<file path="src/rtl/io_bus_master.sv">
`default_nettype none
// ============================================================================
// Module  : io_bus_master
// Brief   : IN/OUT transfer master for an 8-bit IO port bus. Define
//           IO_BUS_POLL_EN to poll UART status before UART data transfers.
// Revision: 1.0
// ============================================================================
module io_bus_master #(
    parameter logic [7:0]  UART_DATA_PORT = 8'h01,
    parameter logic [7:0]  RX_STATUS_PORT = 8'h02,
    parameter logic [7:0]  TX_STATUS_PORT = 8'h03,
    parameter logic [15:0] POLL_LIMIT     = 16'd1000
) (
    input  logic       clk,
    input  logic       reset,
    input  logic       req_valid,
    input  logic       req_write,
    input  logic [7:0] req_port,
    input  logic [7:0] req_wdata,
    output logic       req_ready,
    output logic       rsp_valid,
    output logic [7:0] rsp_rdata,
    output logic       rsp_timeout,
    output logic [7:0] IO_port_ID,
    output logic [7:0] IO_write_data,
    output logic       IO_write_strobe,
    output logic       IO_read_strobe,
    input  logic [7:0] IO_read_data
);

    typedef enum logic [2:0] {
        IDLE     = 3'd0,
        POLL     = 3'd1,
        POLL_GAP = 3'd2,
        XFER     = 3'd3,
        RESP     = 3'd4
    } state_t;

    state_t     r_state;
    state_t     w_state_next;

    logic       r_write;
    logic [7:0] r_port;
    logic [7:0] r_wdata;

    logic       w_accept;
    logic       w_write;
    logic [7:0] w_port;
    logic [7:0] w_wdata;
    logic [7:0] w_rdata_next;
    logic [7:0] w_port_id_next;
    logic [7:0] w_bus_wdata_next;
    logic       w_wstb_next;
    logic       w_rstb_next;

`ifdef IO_BUS_POLL_EN
    logic [15:0] r_poll_cnt;
    logic [15:0] w_poll_cnt_next;
    logic        w_timeout_next;
`else
    logic        w_unused_cfg;
    assign w_unused_cfg = ^{UART_DATA_PORT, RX_STATUS_PORT, TX_STATUS_PORT, POLL_LIMIT};
    assign rsp_timeout  = 1'b0;
`endif

    assign req_ready = (r_state == IDLE);
    assign w_accept  = req_ready && req_valid;

    // Bus outputs are registered, so they are decoded from the next state and
    // must see the request fields on the accepting edge before they are latched.
    assign w_write = w_accept ? req_write : r_write;
    assign w_port  = w_accept ? req_port  : r_port;
    assign w_wdata = w_accept ? req_wdata : r_wdata;

    always_comb begin
        w_state_next = r_state;
        w_rdata_next = rsp_rdata;
`ifdef IO_BUS_POLL_EN
        w_poll_cnt_next = r_poll_cnt;
        w_timeout_next  = 1'b0;
`endif
        case (r_state)
            IDLE: begin
                if (w_accept) begin
`ifdef IO_BUS_POLL_EN
                    w_poll_cnt_next = 16'd0;
                    w_state_next    = (req_port == UART_DATA_PORT) ? POLL : XFER;
`else
                    w_state_next    = XFER;
`endif
                end
            end
`ifdef IO_BUS_POLL_EN
            POLL: begin
                // TX wants "buffer full" clear; RX wants "data present" set.
                if (r_write ? !IO_read_data[0] : IO_read_data[0]) begin
                    w_state_next = XFER;
                end else begin
                    w_poll_cnt_next = r_poll_cnt + 16'd1;
                    if ((r_poll_cnt + 16'd1) == POLL_LIMIT) begin
                        w_state_next   = RESP;
                        w_timeout_next = 1'b1;
                        w_rdata_next   = 8'h00;
                    end else begin
                        w_state_next   = POLL_GAP;
                    end
                end
            end
            POLL_GAP: w_state_next = POLL;
`endif
            XFER: begin
                w_state_next = RESP;
                w_rdata_next = r_write ? 8'h00 : IO_read_data;
            end
            RESP:    w_state_next = IDLE;
            default: w_state_next = IDLE;
        endcase

        w_port_id_next   = 8'h00;
        w_bus_wdata_next = 8'h00;
        w_wstb_next      = 1'b0;
        w_rstb_next      = 1'b0;
        case (w_state_next)
            XFER: begin
                w_port_id_next = w_port;
                if (w_write) begin
                    w_wstb_next      = 1'b1;
                    w_bus_wdata_next = w_wdata;
                end else begin
                    w_rstb_next      = 1'b1;
                end
            end
`ifdef IO_BUS_POLL_EN
            POLL: begin
                w_rstb_next    = 1'b1;
                w_port_id_next = w_write ? TX_STATUS_PORT : RX_STATUS_PORT;
            end
`endif
            default: ;
        endcase
    end

    always_ff @(posedge clk or posedge reset) begin
        if (reset) begin
            r_state         <= IDLE;
            r_write         <= 1'b0;
            r_port          <= 8'h00;
            r_wdata         <= 8'h00;
            rsp_valid       <= 1'b0;
            rsp_rdata       <= 8'h00;
            IO_port_ID      <= 8'h00;
            IO_write_data   <= 8'h00;
            IO_write_strobe <= 1'b0;
            IO_read_strobe  <= 1'b0;
`ifdef IO_BUS_POLL_EN
            r_poll_cnt      <= 16'd0;
            rsp_timeout     <= 1'b0;
`endif
        end else begin
            r_state <= w_state_next;
            if (w_accept) begin
                r_write <= req_write;
                r_port  <= req_port;
                r_wdata <= req_wdata;
            end
            rsp_valid       <= (w_state_next == RESP);
            rsp_rdata       <= w_rdata_next;
            IO_port_ID      <= w_port_id_next;
            IO_write_data   <= w_bus_wdata_next;
            IO_write_strobe <= w_wstb_next;
            IO_read_strobe  <= w_rstb_next;
`ifdef IO_BUS_POLL_EN
            r_poll_cnt      <= w_poll_cnt_next;
            rsp_timeout     <= w_timeout_next;
`endif
        end
    end

endmodule
`default_nettype wire

</file>
<file path="config.mk">
export PLATFORM = ihp-sg13g2
export DESIGN_NAME = io_bus_master
export DESIGN_NICKNAME = d
export VERILOG_FILES = /design/src/rtl/io_bus_master.sv
export SDC_FILE = /design/constraint.sdc
export NUM_CORES = 1
export LEC_CHECK = 0
export BUFFER_PORTS_ARGS = -buffer_cell sg13g2_buf_2
export CAP_MARGIN = 0
export CORE_ASPECT_RATIO = 1.1
export CORE_MARGIN = 30
export CORE_UTILIZATION = 40
export CTS_BUF_LIST = sg13g2_buf_2
export CTS_CLUSTER_DIAMETER = 100
export DETAILED_ROUTE_END_ITERATION = 8
export PLACE_DENSITY = 0.74
export SLEW_MARGIN = 5
export SYNTH_ARGS = -nofsm -noshare
export SYNTH_HDL_FRONTEND = slang
export SYNTH_SLANG_ARGS = --single-unit
</file>
<file path="constraint.sdc">
create_clock -name clk -period 1 [get_ports clk]
set_clock_uncertainty 0.2 [all_clocks]
set_input_delay 0.2 -clock clk [delete_from_list [all_inputs] [get_ports clk]]
set_output_delay 0.2 -clock clk [all_outputs]
set_load 0.005 [all_outputs]
</file>
# Yosys cells after proc, flatten, opt, wreduce, memory -nomap -nowiden
# Index checks and enable logic that the tools add are counted.
[totals] ff_bits=47 out_inout_bits=29
[op_classes] mux=13 reduce_logical=2 eq_ne=3
[op_table] cell="$mux W8" count=6
[op_table] cell="$eq A3 B2 Y1 const B" count=2
[op_table] cell="$pmux W3 S2" count=1
[op_table] cell="$mux W1" count=5
[op_table] cell="$eq A3 B3 Y1 const B" count=1
[op_table] cell="$logic_not A3 Y1" count=1
[op_table] cell="$mux W3" count=1
[op_table] cell="$logic_and A1 B1 Y1" count=1

# Depth between registers and ports, before layout
[depth] depth_word=6 depth_mapped=5

# Least setup slack after synthesis
# No wires, ideal clock.
[synth_timing] path_kind="reg2reg" from="register r_state[2]" to="register r_write" arrival_ns=0.592 setup_slack_ns=0.086 path_stages_with_launch=5 n_path_buf=1 setup_time_ns=0.122 required_ns=0.678 path_cell_list="dfrbpq_1 > nor2_2 > and2_2 > buf_8 > mux2_1"
[synth_via] elab_chain_cells=3
[synth_rtl] item="start, declared" line="39" text="state_t r_state;"
[synth_rtl] item="start signal, assigned" line="160" text="r_state <= w_state_next;"
[synth_rtl] item="$logic_not A3 Y1" line="66" text="assign req_ready = (r_state == IDLE);"
[synth_rtl] item="via req_ready" line="20" text="output logic req_ready,"
[synth_rtl] item="$logic_and A1 B1 Y1" line="67" text="assign w_accept = req_ready && req_valid;"
[synth_rtl] item="$mux W1"
[synth_rtl] item="end signal, assigned" line="162" text="r_write <= req_write;"
[synth_rtl] item="end, declared" line="42" text="logic r_write;"
# The timed path passes the listed nets, and every way through them passes these cells.
# A chain may end at the register's enable or synchronous reset.

# Final worst setup path
[layout_timing] from="register r_state[1]" to="output req_ready"
[layout_via] elab_chain_cells=1
[layout_rtl] item="$logic_not A3 Y1" line="66"
[layout_rtl] item="end, declared" line="20"
# Every way passes these cells.

==> summary.md <==
| Metric | Value |
|---|---|
| Outcome | `finished with violations` |
| Violated checks | `setup timing` |
| GRT overflow | `0` |
| Final nets | `roughly 210` |
| First-pass GRT wire length | `7060 µm` |
| Die width | `127 µm` |
| Worst hold path type | `primary input to flip-flop` |
| Cell Area, Synth | `1960 µm²` |
| FP Rows | `19` |
| Reg clk slew, reported paths | `0.05 ns` |
| Tapcell Cnt | `0` |
| Multi-input gate area | `421 µm²` |
| GP Congestion | `0.531` |
| Post-synthesis sequential area ratio | `72.6%` |
| Antenna viol nets, final | `0` |
| Crit path DAT | `~0.6 ns` |
| Yosys top cell area share | `between 70 and 80%` |
| R2R cell count | `4` |
| Max cap viols | `0` |
| Actual slew at the worst max-slew pin | `about 0.15 ns` |
| HP Start | `req_write` |
| Die ar. | `16,900 µm²` |
| Final period util | `101%` |
| Fillers | `229` |
| Int Pwr | `2.22 mW` |
| Htree depth | `3` |
| Min cycle time layout | `1.01 ns` |
| Worst setup SP type | `flip-flop` |
| Die height | `133 µm` |
| Largest delay share family, worst path | `flip-flops` |
| Share of cells above drive strength 1 | `roughly two fifths` |
| Leak | `135 nW` |
| Critical path cell sequence | `nor2_2 > buf_2` |
| Syn Inst Count | `85` |
| DRT Wirelength | `5160 µm` |
| Pins over their fanout limit | `0` |
| Net switching power figure | `0.488 mW` |
| Via count of the first global-routing pass | `923` |
| Top cells by count, synth | `dfrbpq_1 (29), and2_1 (15), nand2b_1 (9), nand2_1 (8), o21ai_1 (8)` |
| Pwr Density | `888 nW/µm²` |
| Hold Worst Slack | `between 0.015 and 0.02 ns` |
| RSZ-0062 raised after global routing | `true` |
| Fin worst setup slack | `-0.00505 ns` |
| Setup_tns | `-0.00505 ns` |
| Hold path depth | `3` |
| TritonCTS clock tree | `done` |
| Fin. Hold Viols | `0` |
| Area growth from synthesis to final layout | `55.7%` |
| Mapped Avg Cell Area | `roughly 23 µm²` |
| Flop pwr share | `between 60% and 70%` |
| Final Max Tran Viols | `0` |
| Sequential cell area | `1420 µm²` |
| Sw Ratio | `18.0%` |
| Worst path bufs/invs | `1` |
| Critical Path Max Stage Delay | `0.20 ns` |
| Syn_nets | `113` |
| Yosys cell types | `16` |
| Main flop type after synthesis | `dfrbpq_1` |
| Latest clock arrival within the worst-skew pair | `0.23 ns` |
| Synth area leader | `dfrbpq_1` |
| Boundary Pins | `57` |
| Critical path class | `flip-flop to output port` |
| Clock Power Share | `roughly 17%` |
| Largest net degree at the start of global routing | `9` |
| Comb pwr share | `16.0%` |
| N_diodes | `0` |
| Hold Buf Count CTS | `26` |
| Pre-antenna DRT Iters | `3` |
| Max Root-Sink Buffers | `2` |
| Reg2reg setup slack | `roughly 0.05 ns` |
| Vias/cell | `4.71` |
| FF-to-FF End | `IO_port_ID[4]` |
| WP data required | `0.60 ns` |
| DR vias | `872` |
| Initial antenna violation count | `0` |
| Num CTS Buffers | `9` |
| Post-synthesis register bit count | `29` |
| Worst vdd ir | `6.32 mV` |
| Hold EP | `IO_write_data[2]` |
| Worst r2r src | `r_state[1]` |
| Port buffer count | `between 50 and 60` |
| Top cells by area, synth | `dfrbpq_1 (73%), and2_1 (7.0%), nand2b_1 (4.2%)` |
| CTS Sinks | `29` |
| GRT Util Overall | `4.24%` |
| Most numerous cell in the Yosys netlist | `dfrbpq_1` |
| WL/cell | `27.9 µm` |
| Max_slew headroom | `94.0%` |
| Critical-path maximum fanout | `3` |
| DPL Wire Length | `between 3000 and 4000 µm` |
| Upper clock frequency limit | `0.995 GHz` |
| Setup crit end kind | `output port` |
| Drc violations | `0` |
| Clock root buffer | `buf_2` |
| Slowest cell on the critical path | `dfrbpq_2` |
| Core area | `4760 µm²` |
| Number of DRC markers in iteration 0 | `23` |
| Setup violators final | `1` |
| Initial Utilization | `41.2%` |
| Yosys warns | `1` |
==> worst min-delay path, stage by stage <==
cell    delay, ns
buf_2        0.06
and3_1       0.08
and2_1       0.08
==> logic make-up after synthesis <==
kind of cell	count (synthesis)	share of synthesized area, %
AOI/OAI and AO/OA	8	3.71
and+or+nand+nor	37	16.9
muxes	1	0.927
other	1	0.371
DFF	29	72.6
buffers and inverters	9	5.56
==> through the flow <==
| stage | setup WS, ns | std cells | instance area (µm²) | power (mW) | util, % |
|---|---|---|---|---|---|
| after floorplan | 0.0864 | 85 | 1960 | 2.01 | - |
| after global placement | 0.0614 | 144 | 2490 | 2.19 | 52.4 |
| after detailed placement | 0.0153 | 144 | 2490 | 2.21 | 52.4 |
| after CTS | -0.0200 | 183 | 3020 | 2.71 | 63.6 |
| after global routing | -0.0671 | 185 | 3050 | 2.81 | 64.1 |
| final | -0.00505 | 185 | 3050 | 2.71 | 64.1 |
==> sequential cells by signal, summed over array words and instances (netlist names) <==
name             cells
r_write              1
IO_write_strobe      1
r_state              2
IO_port_ID           8
rsp_rdata            8
IO_read_strobe       1
IO_write_data        8
==> final cells by class <==
type / count / area share, %
sequential: 29 / 46.7
timing repair buffer: 93 / 35.2
multi-input combinational: 46 / 13.8
clock buffer: 9 / 2.68
inverter: 4 / 0.774
clock inverter: 3 / 0.536
tie: 1 / 0.238
==> cell usage in the layout, fill, tap and decap left out, drive strengths merged <==
cell         instances
and2                16
and3                 1
buf                 76
dfrbpq              29
dlygate4sd3         26
inv                  7
mux2                 1
nand2                8
nand2b               9
nor2                 1
nor2b                1
nor4                 1
o21ai                8
tielo                1
==> worst max path at each step <==
stage	end	cells past startpoint	startpoint
2_1_floorplan	r_write	4	r_state[2]
3_3_place_gp	IO_write_data[0]	4	r_state[1]
3_5_place_dp	rsp_rdata[6]	3	r_state[2]
4_1_cts	req_ready	2	r_state[2]
5_1_grt	req_ready	2	r_state[2]
6_report	req_ready	2	r_state[1]
==> what timing repair did <==
item	4_1_cts	5_1_grt
setup endpoints to repair	2	11
pin swaps	1	1
resized for setup	2	3
hold endpoints to repair	26	2
setup buffers	1	2
==> power groups by stage <==
stage	registers, mW	logic [mW]	clock network, mW
finish	1.82	0.432	0.451
global route	1.83	0.473	0.508
CTS	1.83	0.432	0.456
detailed placement	1.85	0.367	0
global placement	1.84	0.355	0
floorplan	1.84	0.162	0
==> routing by layer <==
layer	global-route usage, %	up-vias	routed length, µm
Metal5	0	-	0
Metal4	0	0	26
Metal3	6.22	10	2040
Metal2	11.3	379	3090
Metal1	-	483	-
Note: power is estimated with default switching activity, not from simulation.
